==> config.mk <==
export PLATFORM = asap7
export DESIGN_NAME = pipeline_ctrl_gen2
export DESIGN_NICKNAME = d
export VERILOG_FILES = /design/src/rtl/mak8_pipe_pkg.sv /design/src/rtl/branch_cond_eval.sv /design/src/rtl/pipeline_ctrl_gen2.sv
export SDC_FILE = /design/constraint.sdc
export NUM_CORES = 1
export LEC_CHECK = 0
export ABC_AREA = 1
export BUFFER_PORTS_ARGS = -buffer_cell BUFx2_ASAP7_75t_R
export CAP_MARGIN = 40
export CORE_MARGIN = 1.2
export CORE_UTILIZATION = 34
export CORNER = WC
export CTS_CLUSTER_DIAMETER = 5
export DETAILED_ROUTE_END_ITERATION = 16
export PLACE_DENSITY_LB_ADDON = 0.25
export REMOVE_ABC_BUFFERS = 1
export SYNTH_ARGS = -nofsm -noshare
export SYNTH_HDL_FRONTEND = slang
export SYNTH_HIERARCHICAL = 1
export SYNTH_MINIMUM_KEEP_SIZE = 0
export SYNTH_SLANG_ARGS = --single-unit
==> constraint.sdc <==
# times in ps, capacitances in fF
create_clock -name clk -period 375 [get_ports clk]
set_input_delay 18.75 -clock clk [delete_from_list [all_inputs] [get_ports clk]]
set_output_delay 18.75 -clock clk [all_outputs]
set_load 1 [all_outputs]
==> src/rtl/mak8_pipe_pkg.sv <==
// rtl/mak8_pipe_pkg.sv - shared FSM state and branch-condition encodings for the pipeline controller
package mak8_pipe_pkg;

  typedef enum logic [1:0] {
    ST_RUN   = 2'b00,
    ST_FLUSH = 2'b01,
    ST_HALT  = 2'b10
  } state_e;

  localparam logic [2:0] BR_BEQ  = 3'b000;
  localparam logic [2:0] BR_BNE  = 3'b001;
  localparam logic [2:0] BR_BLT  = 3'b010;
  localparam logic [2:0] BR_BGE  = 3'b011;
  localparam logic [2:0] BR_BLTU = 3'b100;
  localparam logic [2:0] BR_BGEU = 3'b101;

endpackage

==> src/rtl/branch_cond_eval.sv <==
// rtl/branch_cond_eval.sv - combinational branch condition evaluation on the Execute-stage operands
module branch_cond_eval
  import mak8_pipe_pkg::*;
#(
  parameter int DATA_W = 8
) (
  input  logic [2:0]        br_cond,
  input  logic [DATA_W-1:0] rs1,
  input  logic [DATA_W-1:0] rs2,
  output logic              taken
);

  always_comb begin
    taken = 1'b0;
    case (br_cond)
      BR_BEQ:  taken = (rs1 == rs2);
      BR_BNE:  taken = (rs1 != rs2);
      BR_BLT:  taken = ($signed(rs1) < $signed(rs2));
      BR_BGE:  taken = ($signed(rs1) >= $signed(rs2));
      BR_BLTU: taken = (rs1 < rs2);
      BR_BGEU: taken = (rs1 >= rs2);
      default: taken = 1'b0;
    endcase
  end

endmodule

==> src/rtl/pipeline_ctrl_gen2.sv <==
// rtl/pipeline_ctrl_gen2.sv - pipeline control FSM (redirect/flush, load-use stall, halt); perf counters with PIPE_CTRL_PERF_EN
module pipeline_ctrl_gen2
  import mak8_pipe_pkg::*;
#(
  parameter int DATA_W       = 8,
  parameter int ADDR_W       = 16,
  parameter int REG_AW       = 3,
  parameter int FLUSH_CYCLES = 2,
  parameter int PERF_W       = 16
) (
  input  logic              clk,
  input  logic              rst_n,
  input  logic              ex_valid,
  input  logic              ex_branch,
  input  logic              ex_jump,
  input  logic              ex_halt,
  input  logic              ex_load,
  input  logic [REG_AW-1:0] ex_rd,
  input  logic [2:0]        br_cond,
  input  logic [DATA_W-1:0] rs1_data,
  input  logic [DATA_W-1:0] rs2_data,
  input  logic [ADDR_W-1:0] imm_ext,
  input  logic              id_valid,
  input  logic              id_uses_rs2,
  input  logic [REG_AW-1:0] id_rs1,
  input  logic [REG_AW-1:0] id_rs2,
  input  logic              resume,
  output logic              pc_load,
  output logic [ADDR_W-1:0] pc_offset,
  output logic              stall,
  output logic              flush,
  output logic              cpu_halt,
  output logic              mem_enable,
  output logic              reg_enable,
  output logic [1:0]        state_o
`ifdef PIPE_CTRL_PERF_EN
  ,
  output logic [PERF_W-1:0] perf_branch_cnt,
  output logic [PERF_W-1:0] perf_stall_cnt
`endif
);

  localparam logic [3:0] FLUSH_INIT = 4'(FLUSH_CYCLES - 1);

  state_e     state_q, state_d;
  logic [3:0] cnt_q, cnt_d;
  logic       taken, run, redirect, halt_req, hazard;

  branch_cond_eval #(.DATA_W(DATA_W)) u_cond (
    .br_cond (br_cond),
    .rs1     (rs1_data),
    .rs2     (rs2_data),
    .taken   (taken)
  );

  // rst_n gating holds the combinational outputs at their reset values while reset is low.
  assign run      = rst_n && (state_q == ST_RUN);
  assign halt_req = run && ex_valid && ex_halt;
  assign redirect = run && ex_valid && !ex_halt && (ex_jump || (ex_branch && taken));
  assign hazard   = ex_valid && ex_load && id_valid &&
                    ((ex_rd == id_rs1) || (id_uses_rs2 && (ex_rd == id_rs2)));

  always_ff @(posedge clk or negedge rst_n) begin
    if (!rst_n) begin
      state_q <= ST_RUN;
      cnt_q   <= '0;
    end else begin
      state_q <= state_d;
      cnt_q   <= cnt_d;
    end
  end

  always_comb begin
    state_d = state_q;
    cnt_d   = cnt_q;
    case (state_q)
      ST_RUN: begin
        if (halt_req) begin
          state_d = ST_HALT;
        end else if (redirect && (FLUSH_CYCLES > 1)) begin
          state_d = ST_FLUSH;
          cnt_d   = FLUSH_INIT;
        end
      end
      ST_FLUSH: begin
        cnt_d = cnt_q - 4'd1;
        if (cnt_q <= 4'd1) begin
          state_d = ST_RUN;
          cnt_d   = '0;
        end
      end
      ST_HALT: begin
        if (resume) state_d = ST_RUN;
      end
      default: begin
        state_d = ST_RUN;
        cnt_d   = '0;
      end
    endcase
  end

  always_comb begin
    pc_load    = redirect;
    pc_offset  = redirect ? imm_ext : ADDR_W'(1);
    stall      = run && hazard && !redirect;
    flush      = redirect || (state_q == ST_FLUSH);
    cpu_halt   = (state_q == ST_HALT);
    mem_enable = (state_q != ST_HALT);
    reg_enable = (state_q != ST_HALT);
    state_o    = state_q;
  end

`ifdef PIPE_CTRL_PERF_EN
  logic [PERF_W-1:0] perf_branch_q, perf_branch_d;
  logic [PERF_W-1:0] perf_stall_q, perf_stall_d;

  always_comb begin
    perf_branch_d = perf_branch_q;
    perf_stall_d  = perf_stall_q;
    if (redirect && !(&perf_branch_q)) perf_branch_d = perf_branch_q + 1'b1;
    if (stall && !(&perf_stall_q))     perf_stall_d  = perf_stall_q + 1'b1;
  end

  always_ff @(posedge clk or negedge rst_n) begin
    if (!rst_n) begin
      perf_branch_q <= '0;
      perf_stall_q  <= '0;
    end else begin
      perf_branch_q <= perf_branch_d;
      perf_stall_q  <= perf_stall_d;
    end
  end

  assign perf_branch_cnt = perf_branch_q;
  assign perf_stall_cnt  = perf_stall_q;
`else
  if (PERF_W < 1) begin : g_no_perf
  end
`endif

endmodule

==> flow_metrics.env, run 1 <==
export IMPL_outcome="complete, but fails checks"
export IMPL_violations="setup timing"
export IMPL_yosys_warnings=33
export IMPL_wirelength_um=416
export IMPL_crit_chain="BUFx12f -> XOR2x2 -> NOR2x2 -> AND2x4 -> INVx4 -> OAI21x1 -> NOR2x1 -> NOR2x1 -> NAND3x1 -> NAND2x1 -> AOI21x1 -> BUFx3 -> AND3x1 -> BUFx3"
export IMPL_syn_avg_cell_area_um2=0.108
export IMPL_regToRegStartpoint="state_o[0]$_DFFE_PN0P_"
export IMPL_clk_pin_slew_ps=18
export IMPL_clock_sinks=6
export IMPL_critPathMaxStageDelay_ps=53
export IMPL_grt_max_degree=12
export IMPL_wl_per_cell_um=1.27
export IMPL_fin_area_um2=30.3
export IMPL_worstSkewPairLatency_ps=53
export IMPL_gp_congestion=0.530
export IMPL_rsz0062_at_grt="yes"
export IMPL_hold_violations=0
export IMPL_rows=26
export IMPL_reg2reg_depth=5
export IMPL_synthCells=168
export IMPL_synth_area_leaders="DFFASRHQNx1, NAND2x1, NOR2x1"
export IMPL_end_kind="output port"
export IMPL_vias=1658
export IMPL_peakVddDrop_uv=878
export IMPL_syn_area_um2=18.2
export IMPL_synth_top_area_share_pct=12.5
export IMPL_cts_tree="built"
export IMPL_critical_path_endpoint="pc_offset[14]"
export IMPL_place_inst=315
export IMPL_htree_levels=1
export IMPL_startpoint="rs1_data[5]"
export IMPL_rrSetupSlack_ps=38
export IMPL_cts_inserted_buffers=3
export IMPL_ys_top_cells_by_count="INVx1, NAND2x1, NOR2x1"
export IMPL_synth_cell_types=27
export IMPL_synth_most_common_cell="INVx1"
export IMPL_worstPathArrival_ps=417
export IMPL_grt_total_usage_pct=5.54
export IMPL_grt_first_pass_wirelength_um=713
export IMPL_slew_violations=0
export IMPL_hpwlAfterDp_um=376
export IMPL_worst_path_max_fanout=7
export IMPL_chipHeight_um=9.72
export IMPL_drc=0
export IMPL_ant_nets=0
export IMPL_worst_slack_ps=-61.1
export IMPL_tightest_slew_ps=105
export IMPL_drt_iter0_drc=15
export IMPL_yosys_area_top_type="DFFASRHQNx1"
export IMPL_dr_pass1_iters=4
export IMPL_placed_cell_area_um2=26.6
export IMPL_viasPerCell=5.07
export IMPL_io_buffer_count=77
export IMPL_diodes=0
export IMPL_relSlewSlack_pct=67.2
export IMPL_dieWidth_um=9.72
export IMPL_synth_seq_cells=6
export IMPL_nets=331
export IMPL_grt_pass1_vias=1718
export IMPL_grt_ovfl_total=0
export IMPL_power_density_nw_per_um2=2660
export IMPL_max_freq_ghz=2.29
export IMPL_critical_path_class="input port to output port"
export IMPL_core_um2=50.8
export IMPL_pre_cts_ws_ps=-78.2
export IMPL_fin_cells=327
export IMPL_startpoint_type="input port"
export IMPL_fin_crit_sh_pct=116
export IMPL_drive_above_1_share_pct=54.2
export IMPL_p_leak_uw=0.390
export IMPL_post_route_min_period_ps=436
export IMPL_die_area_um2=94.4
export IMPL_ys_async_sr_fraction_pct=100
export IMPL_io_pins=78
export IMPL_syn2layout_area_growth_pct=66.1
export IMPL_hp_class="input port to flop"
export IMPL_synth_ff_type="DFFASRHQNx1"
export IMPL_start_util_pct=35.8
export IMPL_setup_viol=23
export IMPL_cts_root_buf="BUFx2"
export IMPL_r2r_end="cnt_q[3]$_DFFE_PN0P_"
export IMPL_synth_yosys_seq_area_share_pct=12.5
export IMPL_finalClockSkew_ps=2.83
export IMPL_cts_buffer_depth=2
export IMPL_cp_slowest_cell="XOR2x2"
export IMPL_crit_required_ps=356
export IMPL_max_cap_violations=0
routing by layer:
metal  wire [um]  global-route usage (%)  vias up
M5            46                    3.31        0
M3           204                    11.3       92
M7             0                       0        -
M4            29                    2.22       57
M2           135                    10.2      784
M6             0                       0        0
M1             -                       -      725
placed cells by master (no fill, tap or decap), types with 7 or more instances in the layout:
| cell type | n |
|---|---|
| BUFx2 | 65 |
| BUFx3 | 26 |
| INVx1 | 21 |
| NAND2x1 | 21 |
| NOR2x1 | 17 |
| AND3x1 | 16 |
| AOI21x1 | 15 |
| BUFx12f | 9 |
| NOR2x2 | 8 |
| XNOR2x2 | 7 |
| OAI21x1 | 7 |
layout make-up:
type | instances | area (um2)
sequential | 6 | 2.27
tie | 6 | 0.262
multi-input combinational | 126 | 14.3
inverter | 30 | 1.50
tap | 52 | 1.52
timing repair buffer | 104 | 10.1
fill | 269 | 20.5
clock buffer | 3 | 0.219
stage by stage:
step / power (uW) / utilization [%] / setup TNS, ps / hold slack [ps]
3_5_place_dp: 61.0 / 52.4 / -1697 / 19.6
6_report: 80.6 / 59.6 / -1214 / 6.63
3_3_place_gp: 60.9 / 52.4 / -1597 / 19.3
5_1_grt: 84.7 / 59.6 / -1728 / 5.86
2_1_floorplan: 42.6 / - / -826 / -9.50
4_1_cts: 79.0 / 57.9 / -1315 / 6.74
cells by family after synthesis:
group,Yosys count,synth area share (%)
AOI/OAI and AO/OA,27,16.7
buffers and inverters,35,10.2
adders and majority gates,2,1.44
and+or+nand+nor,80,43.7
DFF,6,12.5
xor gates and xnor gates,17,15.3
other,1,0.240
report_power, final:
group	total [uW]	internal (uW)	switching, uW
clock network	11.5	6.30	5.21
registers	12.9	10.9	2.02
logic	56.2	31.1	24.7
worst min path at each step:
| stage | from | endpoint | slack (ps) | cells past startpoint |
|---|---|---|---|---|
| 3_3_place_gp | rst_n | cnt_q[3]$_DFFE_PN0P_ | 19 | 1 |
| 2_1_floorplan | rst_n | cnt_q[0]$_DFFE_PN0P_ | -9 | 0 |
| 6_report | ex_halt | state_o[0]$_DFFE_PN0P_ | 7 | 3 |
| 5_1_grt | ex_halt | state_o[0]$_DFFE_PN0P_ | 6 | 3 |
| 3_5_place_dp | rst_n | cnt_q[0]$_DFFE_PN0P_ | 20 | 1 |
| 4_1_cts | ex_halt | state_o[0]$_DFFE_PN0P_ | 7 | 3 |
flip-flops by register name (all words and copies together), names as in the netlist:
name	cells
state_o	2
cnt_q	4
what timing repair did:
item	in CTS	in global routing
endpoints found under the hold margin	8	0
hold buffers	4	0
pin swaps	44	25
gates cloned	1	0
gates resized for setup	71	12
setup buffers	2	2
setup endpoints to repair	22	23
critical path, delay by kind of cell:
kind	cells	cell delay, ps
buf+inv	4	108
compound gates	2	54
simple gates	7	180
xor+xnor	1	53
(Power assumes the default switching activity.)
==> run 2: changes to the inputs <==
--- a/config.mk
+++ b/config.mk
@@ -8,6 +8,7 @@
 export ABC_AREA = 1
 export BUFFER_PORTS_ARGS = -buffer_cell BUFx2_ASAP7_75t_R
 export CAP_MARGIN = 40
+export CORE_ASPECT_RATIO = 0.9
 export CORE_MARGIN = 1.2
 export CORE_UTILIZATION = 34
 export CORNER = WC
==> run 2 against run 1 <==
The run still ends with setup timing unresolved. Flip-flop and latch count unchanged. Cell count shrank 1.5%. Largest cell class unchanged. Clock skew decreased by 0.21 ps. Highest routed layer unchanged. Core utilization down 2.9 points. Die area is essentially flat. Via count is 1.4% higher. Maximum frequency is 0.40% lower. Clock power barely moved.
==> flow_metrics.env, run 2 (synthesized netlist as in run 1, its figures left out) <==
export IMPL_max_freq_ghz=2.28
export IMPL_m2_length_um=122
export IMPL_m4WireLength_um=36
export IMPL_io_pins=78
export IMPL_min_delay_start="ex_halt"
export IMPL_critPathMaxStageDelay_ps=61
export IMPL_drive_above_1_share_pct=52.9
export IMPL_grt_ovfl_total=0
export IMPL_p_leak_uw=0.371
export IMPL_grt_first_pass_wirelength_um=660
export IMPL_outcome="complete, but fails checks"
export IMPL_ant_nets=0
export IMPL_vias=1682
export IMPL_startpoint="rs2_data[1]"
export IMPL_pre_cts_ws_ps=-76.2
export IMPL_start_util_pct=35.2
export IMPL_setup_viol=22
export IMPL_crit_top_cell="BUFx3"
export IMPL_fin_area_um2=29.3
export IMPL_reg2reg_depth=5
export IMPL_wl_per_cell_um=1.29
export IMPL_cts_root_buf="BUFx2"
export IMPL_peakVddDrop_uv=896
export IMPL_final_common_cell="BUFx2"
export IMPL_hpwlAfterDp_um=367
export IMPL_critical_path_class="input port to output port"
export IMPL_placed_cell_area_um2=26.5
export IMPL_chipHeight_um=9.34
export IMPL_worstPathArrival_ps=419
export IMPL_tightest_slew_ps=101
export IMPL_most_common_layout_cells="BUFx2, BUFx3, NAND2x1, INVx1, NOR2x1"
export IMPL_worst_path_max_fanout=7
export IMPL_max_cap_violations=0
export IMPL_r2r_end="cnt_q[3]$_DFFE_PN0P_"
export IMPL_nets=328
export IMPL_place_inst=312
export IMPL_diodes=0
export IMPL_htree_levels=1
export IMPL_post_route_min_period_ps=438
export IMPL_clock_sinks=6
export IMPL_drc=0
export IMPL_hp_class="input port to flop"
export IMPL_dieWidth_um=10.1
export IMPL_grt_pass1_vias=1714
export IMPL_cts_tree="built"
export IMPL_fin_cells=322
export IMPL_rows=25
export IMPL_startpoint_type="input port"
export IMPL_finalClockSkew_ps=2.62
export IMPL_syn2layout_area_growth_pct=61.0
export IMPL_core_um2=51.8
export IMPL_die_area_um2=94.5
export IMPL_rrSetupSlack_ps=55
export IMPL_end_kind="output port"
export IMPL_io_buffer_count=77
export IMPL_fillers=318
export IMPL_dr_pass1_iters=2
export IMPL_power_uw=78.1
export IMPL_wirelength_um=414
export IMPL_grt_total_usage_pct=5.26
export IMPL_violations="setup timing"
export IMPL_cts_inserted_buffers=3
export IMPL_gp_congestion=0.541
export IMPL_crit_required_ps=356
export IMPL_drt_iter0_drc=12
export IMPL_hold_violations=0
export IMPL_regToRegStartpoint="state_o[0]$_DFFE_PN0P_"
export IMPL_crit_chain="BUFx3 -> XNOR2x2 -> NAND2x2 -> NOR2x2 -> INVx2 -> OAI21x1 -> AOI21x1 -> NOR2x1 -> NAND3x1 -> NAND2x1 -> AOI21x1 -> BUFx3 -> AND3x1 -> BUFx3"
export IMPL_highest_layer="M5"
export IMPL_power_density_nw_per_um2=2660
export IMPL_worst_slack_ps=-62.8
export IMPL_grt_max_degree=14
export IMPL_worstSkewPairLatency_ps=53
export IMPL_fin_crit_sh_pct=117
export IMPL_critical_path_endpoint="pc_offset[13]"
export IMPL_cts_buffer_depth=2
export IMPL_clk_pin_slew_ps=18
export IMPL_rsz0062_at_grt="yes"
export IMPL_cp_slowest_cell="XNOR2x2"
export IMPL_largest_reg_flops=4
export IMPL_slew_violations=0
export IMPL_max_flop_register="cnt_q"
export IMPL_wl_m3_um=203
export IMPL_relSlewSlack_pct=68.5
export IMPL_viasPerCell=5.22
## run 2: cell types whose count changed in the layout (fill, tap and decap cells not counted)
cell     before  now
INVx2         6    7
NAND2x1      21   22
NOR2x2        8    7
INVx3         2    1
NOR2x1       17   18
BUFx12f       9    6
BUFx4f        1    2
NAND2x2       5    4
BUFx2        65   64
## run 2: layer usage
layer / track usage, % / vias up
M1: - / 719
M2: 9.45 / 804
M3: 10.3 / 101
M4: 2.27 / 58
M5: 3.84 / 0
M6: 0 / 0
M7: 0 / -
## run 2: how the worst min path moves through the flow
stage,endpoint,slack [ps],cells past startpoint
finish,state_o[0]$_DFFE_PN0P_,6,3
floorplan,cnt_q[0]$_DFFE_PN0P_,-9,0
global placement,cnt_q[3]$_DFFE_PN0P_,19,1
CTS,state_o[0]$_DFFE_PN0P_,7,3
global route,state_o[0]$_DFFE_PN0P_,5,3
detailed placement,cnt_q[3]$_DFFE_PN0P_,19,1
## run 2: where the power goes
part	total, uW	switching [uW]	internal, uW
clock network	11.6	5.27	6.30
logic	53.7	24.2	29.2
registers	12.8	1.93	10.9
## run 2: cell type report
cell class              instances  area, um2  area share (%)
multi-input cells             126       14.2            48.5
repair buffers                101       9.40            32.1
flip-flops and latches          6       2.27            7.76
inverters                      30       1.49            5.07
well taps                      50       1.46            4.97
tie cells                       6      0.262           0.895
clock buffers                   3      0.219           0.746
## run 2: per-stage QoR
step                      TNS [ps]  hold WS (ps)  util [%]
after floorplan               -826         -9.50         -
after global placement       -1557          19.4      51.2
after detailed placement     -1635          18.8      51.2
after CTS                    -1343          6.88      54.9
after global routing         -1654          5.49      56.6
final                        -1116          5.78      56.6
## run 2: repair_timing
action	CTS	global route
pin swaps	33	23
setup buffers	1	2
hold buffers	4	0
resized for setup	51	17
endpoints found under the setup margin	22	23
hold endpoints to repair	8	0
gates cloned	1	0
## run 2: worst max-delay path: cells and delay by family
| kind | cells | cell delay (ps) |
|---|---|---|
| compound gates | 3 | 75 |
| buf+inv | 4 | 112 |
| xor+xnor | 1 | 61 |
| simple gates | 6 | 150 |
==> run 3: changes to the inputs <==
==> constraint.sdc (replaced) <==
# times in ps, capacitances in fF
create_clock -name clk -period 410 [get_ports clk]
set_input_delay 20.5 -clock clk [delete_from_list [all_inputs] [get_ports clk]]
set_output_delay 20.5 -clock clk [all_outputs]
set_load 1 [all_outputs]
==> run 3 against run 2 <==
The run still ends with setup timing unresolved. Sequential share of layout area did not move. Critical path depth unchanged. Clock skew increased by 0.28 ps. Worst setup slack better by 30 ps. Global-route usage is 0.29 points higher. Worst hold slack gained 2.6 ps. Total power decreased by 8.5%. Largest cell class unchanged. Largest power group unchanged.
==> flow_metrics.env, run 3 (synthesized netlist as in run 1, its figures left out) <==
export IMPL_outcome="complete, but fails checks"
export IMPL_violations="setup timing"
export IMPL_core_um2=51.8
export IMPL_nets=327
export IMPL_io_buffer_count=77
export IMPL_grt_pass1_vias=1730
export IMPL_max_freq_ghz=2.26
export IMPL_hp_class="input port to flop"
export IMPL_drc=0
export IMPL_chipHeight_um=9.34
export IMPL_grt_ovfl_total=0
export IMPL_wl_per_cell_um=1.31
export IMPL_die_area_um2=94.5
export IMPL_htree_levels=1
export IMPL_worst_slack_ps=-33.2
export IMPL_max_flop_register="cnt_q"
export IMPL_hold_violations=0
export IMPL_drive_above_1_share_pct=53.1
export IMPL_critical_path_class="input port to output port"
export IMPL_worstPathArrival_ps=423
export IMPL_p_leak_uw=0.370
export IMPL_power_density_nw_per_um2=2440
export IMPL_clk_pin_slew_ps=18
export IMPL_fillers=309
export IMPL_finalClockSkew_ps=2.91
export IMPL_fin_util_pct=56.6
export IMPL_syn2layout_area_growth_pct=61.0
export IMPL_hpwlAfterDp_um=366
export IMPL_drt_iter0_drc=12
export IMPL_worstSkewPairLatency_ps=54
export IMPL_largest_reg_flops=4
export IMPL_cts_buffer_depth=2
export IMPL_end_kind="output port"
export IMPL_slew_violations=0
export IMPL_crit_chain="BUFx12f -> XOR2x2 -> NOR2x2 -> AND2x4 -> INVx4 -> OAI21x1 -> AOI21x1 -> NOR2x1 -> NAND3x1 -> NAND2x1 -> AOI21x1 -> BUFx3 -> AND3x1 -> BUFx3"
export IMPL_clock_sinks=6
export IMPL_setup_viol=19
export IMPL_start_util_pct=35.2
export IMPL_fin_crit_sh_pct=108
export IMPL_ant_nets=0
export IMPL_post_route_min_period_ps=443
export IMPL_max_cap_violations=0
export IMPL_dr_pass1_iters=4
export IMPL_worst_path_max_fanout=7
export IMPL_io_pins=78
export IMPL_grt_first_pass_wirelength_um=688
export IMPL_rows=25
export IMPL_cp_slowest_cell="XOR2x2"
export IMPL_vias=1674
export IMPL_grt_total_usage_pct=5.56
export IMPL_tightest_slew_ps=100
export IMPL_finalSetupTns_ps=-513
export IMPL_cts_inserted_buffers=3
export IMPL_grt_max_degree=18
export IMPL_viasPerCell=5.21
export IMPL_startpoint_type="input port"
export IMPL_crit_required_ps=390
export IMPL_wirelength_um=419
export IMPL_peakVddDrop_uv=822
export IMPL_dieWidth_um=10.1
export IMPL_gp_congestion=0.553
export IMPL_critPathMaxStageDelay_ps=53
export IMPL_cts_root_buf="BUFx2"
export IMPL_most_common_layout_cells="BUFx2, BUFx3, NAND2x1, INVx1, NOR2x1"
export IMPL_rsz0062_at_grt="yes"
export IMPL_diodes=0
export IMPL_final_common_cell="BUFx2"
export IMPL_relSlewSlack_pct=68.7
export IMPL_cts_tree="built"
-- run 3: changes by cell type in the layout (fill, tap and decap cells not counted), sizes merged --
cell and change:
BUF -1
-- run 3: cell type report --
class | count | area (um2) | share of cell area (%)
multi-input cells | 126 | 14.3 | 48.7
repair buffers | 100 | 9.33 | 31.8
flip-flops and latches | 6 | 2.27 | 7.76
inverters | 30 | 1.50 | 5.12
well taps | 50 | 1.46 | 4.97
tie cells | 6 | 0.262 | 0.895
clock buffers | 3 | 0.219 | 0.746
-- run 3: routing by layer --
metal	share of wire [%]	up-vias	GRT usage, %	wire length [um]
M1	-	716	-	-
M2	30	800	9.83	126
M3	49	93	11.1	204
M4	8.6	65	2.31	36
M5	12	0	3.93	52
M6	0	0	0	0
M7	0	-	0	0
-- run 3: report_power, final --
| part | leakage, uW | switching, uW | internal, uW |
|---|---|---|---|
| clock | 0.00283 | 4.80 | 5.76 |
| sequential | 0.0119 | 1.77 | 9.94 |
| combinational | 0.355 | 22.3 | 26.6 |
-- run 3: critical path: cells and delay by family --
family                 cells  cell delay (ps)
AO/OA/AOI/OAI              3               75
AND/OR/NAND/NOR            6              162
XOR/XNOR                   1               53
buffers and inverters      4              109
-- run 3: path summary, 6_finish.rpt --
check | from | end | slack [ps] | depth (start not counted)
min in group asynchronous | rst_n | cnt_q[2]$_DFFE_PN0P_ | 12 | 3
worst max register to register | state_o[0]$_DFFE_PN0P_ | cnt_q[3]$_DFFE_PN0P_ | 65 | 5
worst max-delay path | rs2_data[5] | pc_offset[7] | -33 | 14
worst min-delay path | ex_halt | state_o[0]$_DFFE_PN0P_ | 8 | 3
max in group asynchronous | rst_n | state_o[1]$_DFFE_PN0P_ | 378 | 3
worst min register to register | cnt_q[3]$_DFFE_PN0P_ | cnt_q[3]$_DFFE_PN0P_ | 87 | 1
-- run 3: repair_timing --
action,in CTS,in global routing
cloned,1,0
resized for setup,67,4
hold buffers,4,0
setup endpoints to repair,19,19
setup buffers,1,1
endpoints found under the hold margin,8,0
pin swaps,1,21
-- run 3: per-stage QoR --
step                      instances  hold WS [ps]  instance area [um2]  setup slack, ps  total power [uW]
after floorplan                 168         -7.75                 18.0            -27.7              39.0
after global placement          311          21.1                 26.4            -41.1              55.1
after detailed placement        311          21.6                 26.4            -45.8              55.2
after CTS                       320          7.75                 29.1            -37.1              71.5
after global routing            321          8.24                 29.3            -54.7              75.1
final                           321          8.41                 29.3            -33.2              71.5
